**src/rtl/booth8_seq_mult.sv**
```systemverilog
// Iterative unsigned WIDTH x WIDTH multiplier built around one shared radix-8 Booth
// partial-product stage, consuming one 3-bit Booth window of the multiplier per clock.
module booth8_seq_mult #(
  parameter int WIDTH = 16
) (
  input  logic                 clk,
  input  logic                 rst,
  input  logic                 in_valid,
  output logic                 in_ready,
  input  logic [WIDTH-1:0]     in_a,
  input  logic [WIDTH-1:0]     in_b,
  output logic                 out_valid,
  input  logic                 out_ready,
  output logic [2*WIDTH-1:0]   out_p,
  output logic                 busy
);

  localparam int NSTEP = (WIDTH + 3) / 3;
  localparam int YW    = 3 * NSTEP + 1;
  localparam int MW    = WIDTH + 2;
  localparam int ACCW  = 2 * WIDTH + 3;
  localparam int SW    = $clog2(NSTEP + 1);
  localparam int SHW   = $clog2(3 * NSTEP);

  typedef enum logic [1:0] {S_IDLE, S_LOAD, S_RUN, S_DONE} state_t;

  state_t            state;
  logic [WIDTH-1:0]  x;
  logic [MW-1:0]     three_x;
  logic [YW-1:0]     y_sh;      // multiplier with Y[-1] at bit 0, shifted 3 per step
  logic [ACCW-1:0]   acc;
  logic [SW-1:0]     step;
  logic [SHW-1:0]    sh;

  logic [3:0]        win;
  logic [MW-1:0]     mag;
  logic              neg;
  logic [ACCW-1:0]   pp_ext;
  logic [ACCW-1:0]   cin;
  logic [ACCW-1:0]   acc_next;

  assign win = y_sh[3:0];

  // NOTE: every variable assigned in a combinational block gets a default first so no latch is inferred.
  always_comb begin
    mag = '0;
    neg = 1'b0;
    case (win)
      4'b0001, 4'b0010: mag = MW'(x);
      4'b0011, 4'b0100: mag = MW'({x, 1'b0});
      4'b0101, 4'b0110: mag = three_x;
      4'b0111:          mag = MW'({x, 2'b00});
      4'b1000:          begin mag = MW'({x, 2'b00}); neg = 1'b1; end
      4'b1001, 4'b1010: begin mag = three_x;         neg = 1'b1; end
      4'b1011, 4'b1100: begin mag = MW'({x, 1'b0});  neg = 1'b1; end
      4'b1101, 4'b1110: begin mag = MW'(x);          neg = 1'b1; end
      // 0000 and 1111 are digit 0: no complement, so nothing at all is added.
      default:          begin mag = '0;              neg = 1'b0; end
    endcase
  end

  // Ones' complement of the zero-extended magnitude is its sign-extended negation minus one;
  // the missing +1 enters at the same weight as the partial product.
  assign pp_ext   = {{(ACCW-MW){1'b0}}, mag} ^ {ACCW{neg}};
  assign cin      = {{(ACCW-1){1'b0}}, neg};
  assign acc_next = acc + (pp_ext << sh) + (cin << sh);

  assign out_p = acc[2*WIDTH-1:0];

  // NOTE: sequential state uses non-blocking assignments so all registers update from pre-edge values.
  always_ff @(posedge clk or posedge rst) begin
    if (rst) begin
      state     <= S_IDLE;
      in_ready  <= 1'b1;
      out_valid <= 1'b0;
      busy      <= 1'b0;
      x         <= '0;
      three_x   <= '0;
      y_sh      <= '0;
      acc       <= '0;
      step      <= '0;
      sh        <= '0;
    end else begin
      case (state)
        S_IDLE: begin
          if (in_valid && in_ready) begin
            x        <= in_a;
            y_sh     <= {{(YW-1-WIDTH){1'b0}}, in_b, 1'b0};
            acc      <= '0;
            step     <= '0;
            sh       <= '0;
            in_ready <= 1'b0;
            busy     <= 1'b1;
            state    <= S_LOAD;
          end
        end
        S_LOAD: begin
          three_x <= MW'(x) + MW'({x, 1'b0});
          state   <= S_RUN;
        end
        S_RUN: begin
          acc  <= acc_next;
          y_sh <= y_sh >> 3;
          step <= step + SW'(1);
          sh   <= sh + SHW'(3);
          if (step == SW'(NSTEP - 1)) begin
            out_valid <= 1'b1;
            state     <= S_DONE;
          end
        end
        S_DONE: begin
          if (out_ready) begin
            out_valid <= 1'b0;
            busy      <= 1'b0;
            in_ready  <= 1'b1;
            state     <= S_IDLE;
          end
        end
        default: state <= S_IDLE;
      endcase
    end
  end

endmodule
```
**config.mk**
```make
export PLATFORM = asap7
export DESIGN_NAME = booth8_seq_mult
export DESIGN_NICKNAME = d
export VERILOG_FILES = /design/src/rtl/booth8_seq_mult.sv
export SDC_FILE = /design/constraint.sdc
export NUM_CORES = 1
export LEC_CHECK = 0
export ABC_AREA = 1
export BUFFER_PORTS_ARGS = -buffer_cell BUFx2_ASAP7_75t_R
export CORE_MARGIN = 2
export CORE_UTILIZATION = 50
export CORNER = BC
export DETAILED_ROUTE_END_ITERATION = 10
export PLACE_DENSITY = 0.66
export REMOVE_ABC_BUFFERS = 1
export SYNTH_ARGS = -nofsm -noshare
export SYNTH_HDL_FRONTEND = slang
export SYNTH_SLANG_ARGS = --single-unit
```
**constraint.sdc**
```tcl
# times in ps, capacitances in fF
create_clock -name clk -period 590 [get_ports clk]
set_clock_uncertainty 5 [all_clocks]
set_input_delay 118 -clock clk [delete_from_list [all_inputs] [get_ports clk]]
set_output_delay 118 -clock clk [all_outputs]
set_load 2 [all_outputs]
```
==> results of run 1 <==
==> per-layer routing <==
metal	track usage, %	share of wire (%)	wire length [µm]	vias to the layer above
M7	0	0	0	-
M6	0	0	0	0
M5	1.88	2.7	99	0
M4	2.15	6.5	243	87
M3	19.0	52	1910	559
M2	21.0	39	1460	7076
M1	-	-	-	4832
==> worst max-delay path: cells and delay by family (launching register included) <==
kind / cells / cell delay (ps)
DFF: 1 / 65
and+or+nand+nor: 11 / 167
adders and majority gates: 1 / 46
buffers and inverters: 3 / 49
xor gates and xnor gates: 2 / 70
AOI/OAI and AO/OA: 9 / 150
==> through the flow <==
stage | setup slack [ps] | TNS [ps] | instance area, µm² | power, mW | cells
after floorplan | -248 | -5877 | 162 | 0.163 | 1395
after global placement | 1.07 | 0 | 175 | 0.170 | 1641
after detailed placement | -5.72 | -5.72 | 175 | 0.170 | 1641
after CTS | 3.03 | 0 | 178 | 0.314 | 1665
after global routing | -0.0321 | -0.0321 | 181 | 0.324 | 1688
final | 14.0 | 0 | 181 | 0.313 | 1688
==> final timing paths <==
kind / startpoint / endpoint / slack (ps) / depth (start not counted)
min in group asynchronous: rst / y_sh[10] / 87 / 2
worst max-delay path: y_sh[0] / acc[29] / 14 / 26
worst min register to register: acc[0] / acc[0] / 32 / 1
worst max register to register: y_sh[0] / acc[29] / 14 / 26
worst min-delay path: acc[0] / acc[0] / 32 / 1
max in group asynchronous: rst / acc[24] / 401 / 3
==> power by group through the flow <==
stage	logic [mW]	registers, mW	clock network, mW
2_1_floorplan	0.0112	0.152	0
3_3_place_gp	0.0179	0.152	0
3_5_place_dp	0.0181	0.152	0
4_1_cts	0.0181	0.147	0.149
5_1_grt	0.0196	0.147	0.157
6_report	0.0182	0.147	0.148
==> cell families (layout without fill, tap and decap cells) <==
kind of cell / after synthesis / count (layout)
AOI/OAI and AO/OA: 476 / 476
xor gates and xnor gates: 58 / 58
adders and majority gates: 45 / 45
buffers and inverters: 243 / 307
DFF: 96 / 96
other: 1 / 96
and+or+nand+nor: 477 / 478
==> repair_timing <==
| item | CTS | global route |
|---|---|---|
| setup endpoints to repair | 7 | 10 |
| cloned | 1 | 0 |
| pin swaps | 4 | 18 |
| gates resized for setup | 0 | 10 |
| setup buffers | 7 | 23 |
==> layout by cell type, fill, tap and decap left out, drive strengths merged, types with 40 or more instances in the layout <==
master | Yosys | final
NAND2 | 107 | 108
XOR2 | 42 | 42
FA | 40 | 40
AO21 | 178 | 178
AOI21 | 99 | 99
TIEHI | 1 | 96
DFFASRHQN | 96 | 96
BUF | 96 | 153
INV | 147 | 152
NOR2 | 156 | 156
AND2 | 77 | 77
OAI21 | 111 | 111
AND3 | 44 | 44
==> sequential cells by signal (all words and copies together) (netlist names) <==
signal,cells
acc,32
busy,1
in_ready,1
out_valid,1
sh,5
state,2
step,3
three_x,18
x,16
y_sh,17
==> area by class of cell <==
type                            instances  area [µm²]
Inverter                              147        6.50
Tie cell                               96        4.20
Timing Repair Buffer                  144        12.3
Clock inverter                          7        1.11
Clock buffer                            9       0.919
Multi-Input combinational cell       1057         116
Sequential cell                        96        36.4
Tap cell                              132        3.85
Fill cell                            1797         142
==> results.json, run 1 <==
{
  "die-width_um": 22.2,
  "clkLatencyLatePin_ps": 56,
  "rows": 66,
  "numCtsBuffers": 9,
  "synth_area_um2": 166,
  "cp.required_ps": 626,
  "hold_viol_final": 0,
  "drv_slew": 0,
  "cts_buffer_depth": 2,
  "power.leakage_nw": 122,
  "ys.flop_type": "DFFASRHQNx1",
  "power.share.switching_pct": 36.3,
  "place.gp.congestion": 0.618,
  "htree_num_levels": 3,
  "fp.dieH_um": 22.2,
  "powerDensity_nw_per_um2": 1730,
  "worst_pin_slew_ps": 226,
  "grt_max_degree": 58,
  "power.internal_mw": 0.199,
  "yosys_warnings": 1,
  "numPortBuffers": 70,
  "synth-async-reset-ratio_pct": 100,
  "hpwl_um": 2940,
  "drt-pass1-iter-count": 4,
  "final_nets": 1627,
  "pwr-share-clk_pct": 47.3,
  "via_count": 12554,
  "cp_slowest_stage_delay_ps": 65,
  "synthTopCellsByArea": "DFFASRHQNx1 22%, AO21x1 9.3%, NOR2x1 7.9%",
  "critPathKind": "reg2reg",
  "power.switching_mw": 0.114,
  "cp-start-kind": "flip-flop",
  "drc": 0,
  "status": "completed",
  "end_kind": "flip-flop",
  "synth_xor_area_share_pct": 5.62,
  "cp.arrival_ps": 612,
  "ys_ff_latch": 96,
  "synth_comb_area_leader": "compound AO/OA/AOI/OAI gates",
  "vias_per_cell": 7.44,
  "yosysTopAreaCell": "DFFASRHQNx1",
  "combPwrFrac_pct": 5.8,
  "tritoncts": "done",
  "synth-simple-area-share_pct": 28.1,
  "synth-adder-area-share_pct": 5.32,
  "ios": 71,
  "grt_pass1_vias": 11228,
  "dieArea_um2": 493,
  "synthCells": 1396,
  "post_drt_wl_per_cell_um": 2.20,
  "drive_above_1_share_pct": 24.3,
  "critPathMaxFanout": 7,
  "yosys.cell_count.top_type": "AO21x1",
  "max_freq_ghz": 1.74,
  "min_period_over_period_pct": 97.6,
  "clock-root-buffer": "BUFx4",
  "crit_path_frequent_cell": "AO21x1",
  "hold_class": "reg2reg",
  "synth_compound_area_share_pct": 30.3,
  "diodes": 0,
  "relSlewSlack_pct": 29.4,
  "utilization_pct": 55.9,
  "core-area_um2": 323,
  "max_cap_viol_count": 0,
  "finalSetupViolations": 0,
  "drt_iter0_drc": 283,
  "sequentialPowerShare_pct": 46.9,
  "grt_overflow_total": 0,
  "wirelength_um": 3710,
  "syn2layout_area_growth_pct": 9.04,
  "syn_area_per_cell_um2": 0.119,
  "whs_ps": 32.4,
  "vdd_drop_max_mv": 1.15,
  "layout_min_cycle_time_ps": 576,
  "yosysSeqAreaShare_pct": 21.9,
  "grt_use_total_pct": 9.11,
  "slowest_stage": "DFFASRHQNx1",
  "cts.sinks": 96,
  "start_util_pct": 51.3,
  "ant_nets": 0,
  "hold_buffers": 0,
  "clk_pin_slew_ps": 27,
  "ys_top_cells_by_count": "176 x AO21x1, 150 x NOR2x1, 144 x INVx1",
  "grt_pass1_wl_um": 5820,
  "yosysTopAreaCellShare_pct": 21.9,
  "synthDistinctLibCells": 41
}
(Power assumes the default switching activity.)
==> run 2: changes to the inputs <==
--- a/config.mk
+++ b/config.mk
@@ -5,14 +5,12 @@
 export SDC_FILE = /design/constraint.sdc
 export NUM_CORES = 1
 export LEC_CHECK = 0
-export ABC_AREA = 1
 export BUFFER_PORTS_ARGS = -buffer_cell BUFx2_ASAP7_75t_R
 export CORE_MARGIN = 2
 export CORE_UTILIZATION = 50
 export CORNER = BC
 export DETAILED_ROUTE_END_ITERATION = 10
-export PLACE_DENSITY = 0.66
-export REMOVE_ABC_BUFFERS = 1
+export PLACE_DENSITY = 0.67
 export SYNTH_ARGS = -nofsm -noshare
 export SYNTH_HDL_FRONTEND = slang
 export SYNTH_SLANG_ARGS = --single-unit
==> run 2 against run 1 <==
Synthesized cell count shrank 16%; design area shrank 8.2%; die area shrank 8.7%; synthesized area shrank 11%; clock-buffer cell count grew 1; sequential share of layout area grew 1.8 points; critical path depth shrank 4; fmax shrank 0.96%; first-iteration DRC count shrank 0.71%; via count shrank 9.7%; hold slack gained 1.6 ps; routed wire length shrank 8.9%.
==> results.json, run 2 <==
{
  "drt_iter0_drc": 281,
  "fillers": 1636,
  "drc": 0,
  "critPathMaxFanout": 6,
  "via_count": 11337,
  "relSlewSlack_pct": 23.0,
  "cts_buffer_depth": 2,
  "wirelength_um": 3380,
  "largest-register": "acc",
  "syn_area_per_cell_um2": 0.127,
  "htree_num_levels": 3,
  "tritoncts": "done",
  "diodes": 0,
  "max_cap_viol_count": 0,
  "cp.arrival_ps": 617,
  "crit_path_frequent_cell": "AO21x1",
  "ant_nets": 0,
  "core-area_um2": 291,
  "numCtsBuffers": 9,
  "die-width_um": 21.2,
  "crit_chain": "XNOR2x2 > OR2x2 > OA22x2 > OA211x2 > OR3x1 > AND3x1 > OR3x1 > OA211x2 > AO21x1 > OR2x2 > FAx1 > BUFx3 > AO21x1 > AO21x1 > MAJx2 > MAJx2 > OR3x1 > OA21x2 > AO21x1 > AO32x1 > XOR2x2 > AO32x1",
  "r2r_start": "y_sh[3]",
  "hpwl_um": 2660,
  "min_period_over_period_pct": 98.6,
  "cts.sinks": 96,
  "cp.buffers_inverters": 1,
  "drt-pass1-iter-count": 4,
  "regToRegSetupSlack_ps": 8,
  "synth_area_um2": 148,
  "hold_viol_final": 0,
  "rows": 63,
  "clk_pin_slew_ps": 26,
  "syn2layout_area_growth_pct": 12.0,
  "wl_m2_um": 1260,
  "dr_wl_m4_um": 251,
  "final_area_um2": 166,
  "start_util_pct": 50.9,
  "ys.flop_type": "DFFASRHQNx1",
  "grt_pass1_vias": 10244,
  "synthTopCellsByArea": "DFFASRHQNx1 25%, AO21x1 6.3%, XOR2x2 5.9%",
  "status": "completed",
  "top_regs": "acc x32, three_x x18, y_sh x17",
  "grt_pass1_wl_um": 5290,
  "largest_reg_flops": 32,
  "max_freq_ghz": 1.72,
  "whs_endpoint": "y_sh[15]",
  "fp.dieH_um": 21.2,
  "synthCells": 1166,
  "ios": 71,
  "synth-async-reset-ratio_pct": 100,
  "grt_use_total_pct": 8.86,
  "layout_min_cycle_time_ps": 582,
  "place.gp.congestion": 0.623,
  "worst_pin_slew_ps": 246,
  "r2r-end": "acc[30]",
  "clkLatencyLatePin_ps": 53,
  "vias_per_cell": 7.67,
  "r2r_cells": 22,
  "yosysSeqAreaShare_pct": 24.5,
  "finalSetupViolations": 0,
  "yosys.cell_count.top_type": "AO21x1",
  "numPortBuffers": 70,
  "dpl_cell_area_um2": 160,
  "synthDistinctLibCells": 43,
  "clock-root-buffer": "BUFx4",
  "hp-start": "y_sh[15]",
  "end_kind": "flip-flop",
  "mostFrequentLayoutCell": "AO21x1",
  "place_inst": 1430,
  "post_drt_wl_per_cell_um": 2.29,
  "finalNonFillerCells": 1479,
  "hold_buffers": 0,
  "ys_top_cells_by_count": "106 x AO21x1, 96 x DFFASRHQNx1, 84 x INVx1",
  "grt_max_degree": 57,
  "drv_slew": 0,
  "dieArea_um2": 450,
  "crit_family": "compound AO/OA/AOI/OAI gates",
  "yosysTopAreaCellShare_pct": 24.5,
  "whs_ps": 34.0,
  "hold_class": "reg2reg",
  "cp_slowest_stage_delay_ps": 58,
  "min_path_cells": 1,
  "rsz0062_at_grt": "true",
  "yosys_warnings": 1,
  "cp-start-kind": "flip-flop",
  "yosysTopAreaCell": "DFFASRHQNx1",
  "grt_overflow_total": 0,
  "ys_ff_latch": 96,
  "cp.required_ps": 625,
  "layout_common_cells": "105 x AO21x1, 96 x DFFASRHQNx1, 96 x TIEHIx1",
  "dr_wl_m3_um": 1790,
  "drive_above_1_share_pct": 38.4,
  "critPathKind": "reg2reg",
  "final_nets": 1424,
  "slowest_stage": "DFFASRHQNx1"
}
==> run 2: cell count changes after synthesis, sizes merged, moves of 45 or more <==
cell,previous run,this run
AO21,178,106
AOI21,99,54
INV,147,85
NOR2,156,21
OAI21,111,23
OR3,2,80
==> run 2: per-layer routing <==
metal	vias to the layer above	global-route usage, %	part of all wire, %
M7	-	0	0
M6	0	0	0
M5	0	1.75	2.3
M4	66	1.99	7.4
M3	534	19.5	53
M2	6423	19.5	37
M1	4314	-	-
==> run 2: metrics by stage <==
step	setup slack, ps	utilization, %	TNS, ps
2_1_floorplan	5.86	-	0
3_3_place_gp	-6.57	55.0	-8.37
3_5_place_dp	-12.5	55.0	-29.8
4_1_cts	-0.753	56.1	-0.753
5_1_grt	-4.27	57.0	-6.23
6_report	8.40	57.0	0
==> run 2: final cells by class <==
cell class	count	area [µm²]	share of cell area, %
timing repair buffer	167	14.2	8.55
clock inverter	6	1.20	0.720
sequential	96	36.4	21.9
inverter	85	3.78	2.27
tie	96	4.20	2.53
tap	126	3.67	2.21
clock buffer	10	1.15	0.694
multi-input combinational	893	101	61.1
==> run 2: cells by family (layout without fill, tap and decap cells) <==
family	count (synthesis)	after routing	synth area share, %
AOI/OAI and AO/OA	358	358	27.6
xor gates and xnor gates	81	81	8.77
adders and majority gates	64	64	7.63
buffers and inverters	176	268	7.24
DFF	96	96	24.5
other	1	96	0.0295
and+or+nand+nor	390	390	24.2
==> run 2: worst max path at each step <==
stage / startpoint / end / depth (start not counted)
after floorplan: y_sh[1] / acc[30] / 23
after global placement: y_sh[1] / acc[30] / 23
after detailed placement: y_sh[1] / acc[30] / 23
after CTS: y_sh[1] / acc[30] / 24
after global routing: y_sh[1] / acc[30] / 24
final: y_sh[3] / acc[30] / 22
==> run 2: worst register-to-register path: stages, from the launching register on <==
cell	delay [ps]
DFFASRHQNx1	58
XNOR2x2	38
OR2x2	25
OA22x2	21
OA211x2	29
OR3x1	20
AND3x1	14
OR3x1	24
OA211x2	30
AO21x1	19
OR2x2	20
FAx1	41
BUFx3	20
AO21x1	18
AO21x1	17
MAJx2	22
MAJx2	22
OR3x1	25
OA21x2	19
AO21x1	18
AO32x1	26
XOR2x2	24
AO32x1	17
==> run 2: timing repair <==
item | CTS | global route
endpoints found under the setup margin | 6 | 8
pin swaps | 4 | 30
setup buffers | 8 | 25
gates resized for setup | 1 | 13
Power of run 2 is left out: the tool's default activity adds up to more than one toggle a clock period on the data nets, which glitch-free logic cannot reach.
==> run 3: changes to the inputs <==
--- a/config.mk
+++ b/config.mk
@@ -10,6 +10,7 @@
 export CORE_UTILIZATION = 50
 export CORNER = BC
 export DETAILED_ROUTE_END_ITERATION = 10
+export GPL_TIMING_DRIVEN = 0
 export PLACE_DENSITY = 0.67
 export SYNTH_ARGS = -nofsm -noshare
 export SYNTH_HDL_FRONTEND = slang
==> run 3 against run 2 <==
The flow now finishes with violations (negative setup slack); clock-buffer cell count grew 2; worst setup slack lost 14 ps; routed wire length grew 9.1%; register-to-register slack lost 14 ps; hold slack lost 0.68 ps; sequential share of layout area shrank 0.42 points.
==> results.json, run 3 (synthesized netlist as in run 2, its figures left out) <==
{
  "status": "finished with violations",
  "violations": "negative setup slack",
  "critPathMaxFanout": 6,
  "vias_per_cell": 7.78,
  "crit_path_frequent_cell": "AO21x1",
  "diodes": 0,
  "mostFrequentLayoutCell": "BUFx2",
  "numCtsBuffers": 9,
  "min_period_over_period_pct": 101,
  "ios": 71,
  "die-width_um": 21.2,
  "largest_reg_flops": 32,
  "dpl_cell_area_um2": 162,
  "cp.required_ps": 624,
  "grt_overflow_total": 0,
  "final_area_um2": 169,
  "htree_num_levels": 3,
  "syn2layout_area_growth_pct": 14.1,
  "cp.buffers_inverters": 3,
  "finalSetupViolations": 1,
  "rows": 63,
  "drv_slew": 0,
  "hp-start": "y_sh[15]",
  "worst_pin_slew_ps": 112,
  "wirelength_um": 3690,
  "layout_min_cycle_time_ps": 595,
  "whs_ps": 33.3,
  "layout_common_cells": "149 x BUFx2, 105 x AO21x1, 96 x DFFASRHQNx1, 96 x TIEHIx1, 81 x INVx1",
  "clk_pin_slew_ps": 26,
  "via_count": 11831,
  "core-area_um2": 291,
  "final_nets": 1466,
  "r2r_start": "y_sh[1]",
  "drc": 0,
  "cp_slowest_stage_delay_ps": 53,
  "top_regs": "acc x32, three_x x18, y_sh x17",
  "grt_max_degree": 40,
  "cp-startpoint": "y_sh[1]",
  "crit_family": "compound AO/OA/AOI/OAI gates",
  "relSlewSlack_pct": 64.9,
  "numPortBuffers": 70,
  "cts.sinks": 96,
  "finalNonFillerCells": 1521,
  "tritoncts": "done",
  "crit_chain": "BUFx6f > XNOR2x1 > BUFx6f > OR2x6 > OA22x2 > OA211x2 > OR3x1 > AND3x1 > OR3x1 > OA211x2 > AO21x1 > OR2x2 > FAx1 > BUFx3 > AO21x1 > AO21x1 > MAJx2 > MAJx2 > OR3x1 > OA21x2 > AO21x1 > AO32x1 > XOR2x2 > AO32x1",
  "largest-register": "acc",
  "worst_slack_ps": -5.39,
  "max_freq_ghz": 1.68,
  "ant_nets": 0,
  "cts_buffer_depth": 2,
  "cp.arrival_ps": 629,
  "end_kind": "flip-flop",
  "drive_above_1_share_pct": 40.1,
  "max_cap_viol_count": 0,
  "place.gp.congestion": 0.636,
  "fp.dieH_um": 21.2,
  "post_drt_wl_per_cell_um": 2.42,
  "critPathKind": "reg2reg",
  "rsz0062_at_grt": "true",
  "dieArea_um2": 450,
  "drt_iter0_drc": 240,
  "hpwl_um": 2940,
  "grt_pass1_vias": 10556,
  "hold_class": "reg2reg",
  "clock-root-buffer": "BUFx4",
  "grt_pass1_wl_um": 5660,
  "clkLatencyLatePin_ps": 53,
  "grt_use_total_pct": 9.62,
  "cp-start-kind": "flip-flop",
  "hold_viol_final": 0,
  "drt-pass1-iter-count": 4,
  "slowest_stage": "DFFASRHQNx1",
  "regToRegSetupSlack_ps": -5,
  "hold_buffers": 0,
  "start_util_pct": 50.9,
  "place_inst": 1459
}
[run 3: cell count changes in the layout (fill, tap and decap cells not counted), sizes merged]
cell  delta
BUF     +44
INV      -2
[run 3: path summary, 6_finish.rpt]
kind                       endpoint  cells after the start
setup / recovery            acc[30]                     24
hold / removal             y_sh[15]                      1
setup reg to reg            acc[30]                     24
hold reg to reg            y_sh[15]                      1
max in group asynchronous   acc[31]                      3
min in group asynchronous  y_sh[15]                      2
[run 3: through the flow]
step	utilization (%)	setup TNS, ps	worst slack [ps]
3_3_place_gp	55.4	-157	-35.2
4_1_cts	56.8	0	1.48
2_1_floorplan	-	0	5.86
6_report	58.1	-5.39	-5.39
5_1_grt	58.1	-25.6	-14.3
3_5_place_dp	55.6	-179	-36.7
[run 3: layout make-up]
| class | count | area, µm² |
|---|---|---|
| fill | 1648 | 122 |
| multi-input combinational | 893 | 102 |
| sequential | 96 | 36.4 |
| timing repair buffer | 119 | 10.0 |
| buffer | 90 | 7.20 |
| tie | 96 | 4.20 |
| inverter | 85 | 3.81 |
| tap | 126 | 3.67 |
| clock buffer | 12 | 1.46 |
| clock inverter | 4 | 0.904 |
[run 3: what timing repair did]
action,in CTS,in global routing
setup endpoints to repair,10,9
setup buffers,13,35
pin swaps,8,44
resized for setup,2,21
[run 3: worst reg2reg max path: cells and delay by family, from the launching register on]
kind	cells	stage delay [ps]
AO/OA/AOI/OAI	10	213
flip-flops	1	53
adder cells (fa/ha/maj)	3	80
AND/OR/NAND/NOR	6	125
XOR/XNOR	2	48
buffers and inverters	3	59
[run 3: per-layer routing]
metal	GRT usage (%)	share of wire (%)	vias up	wire, µm
M6	0	0	0	0
M4	2.18	8.4	81	310
M1	-	-	4400	-
M3	21.7	54	663	1990
M2	20.7	35	6687	1300
M5	1.71	2.4	0	88
M7	0	0	-	0
Power of run 3 is left out for the same reason.
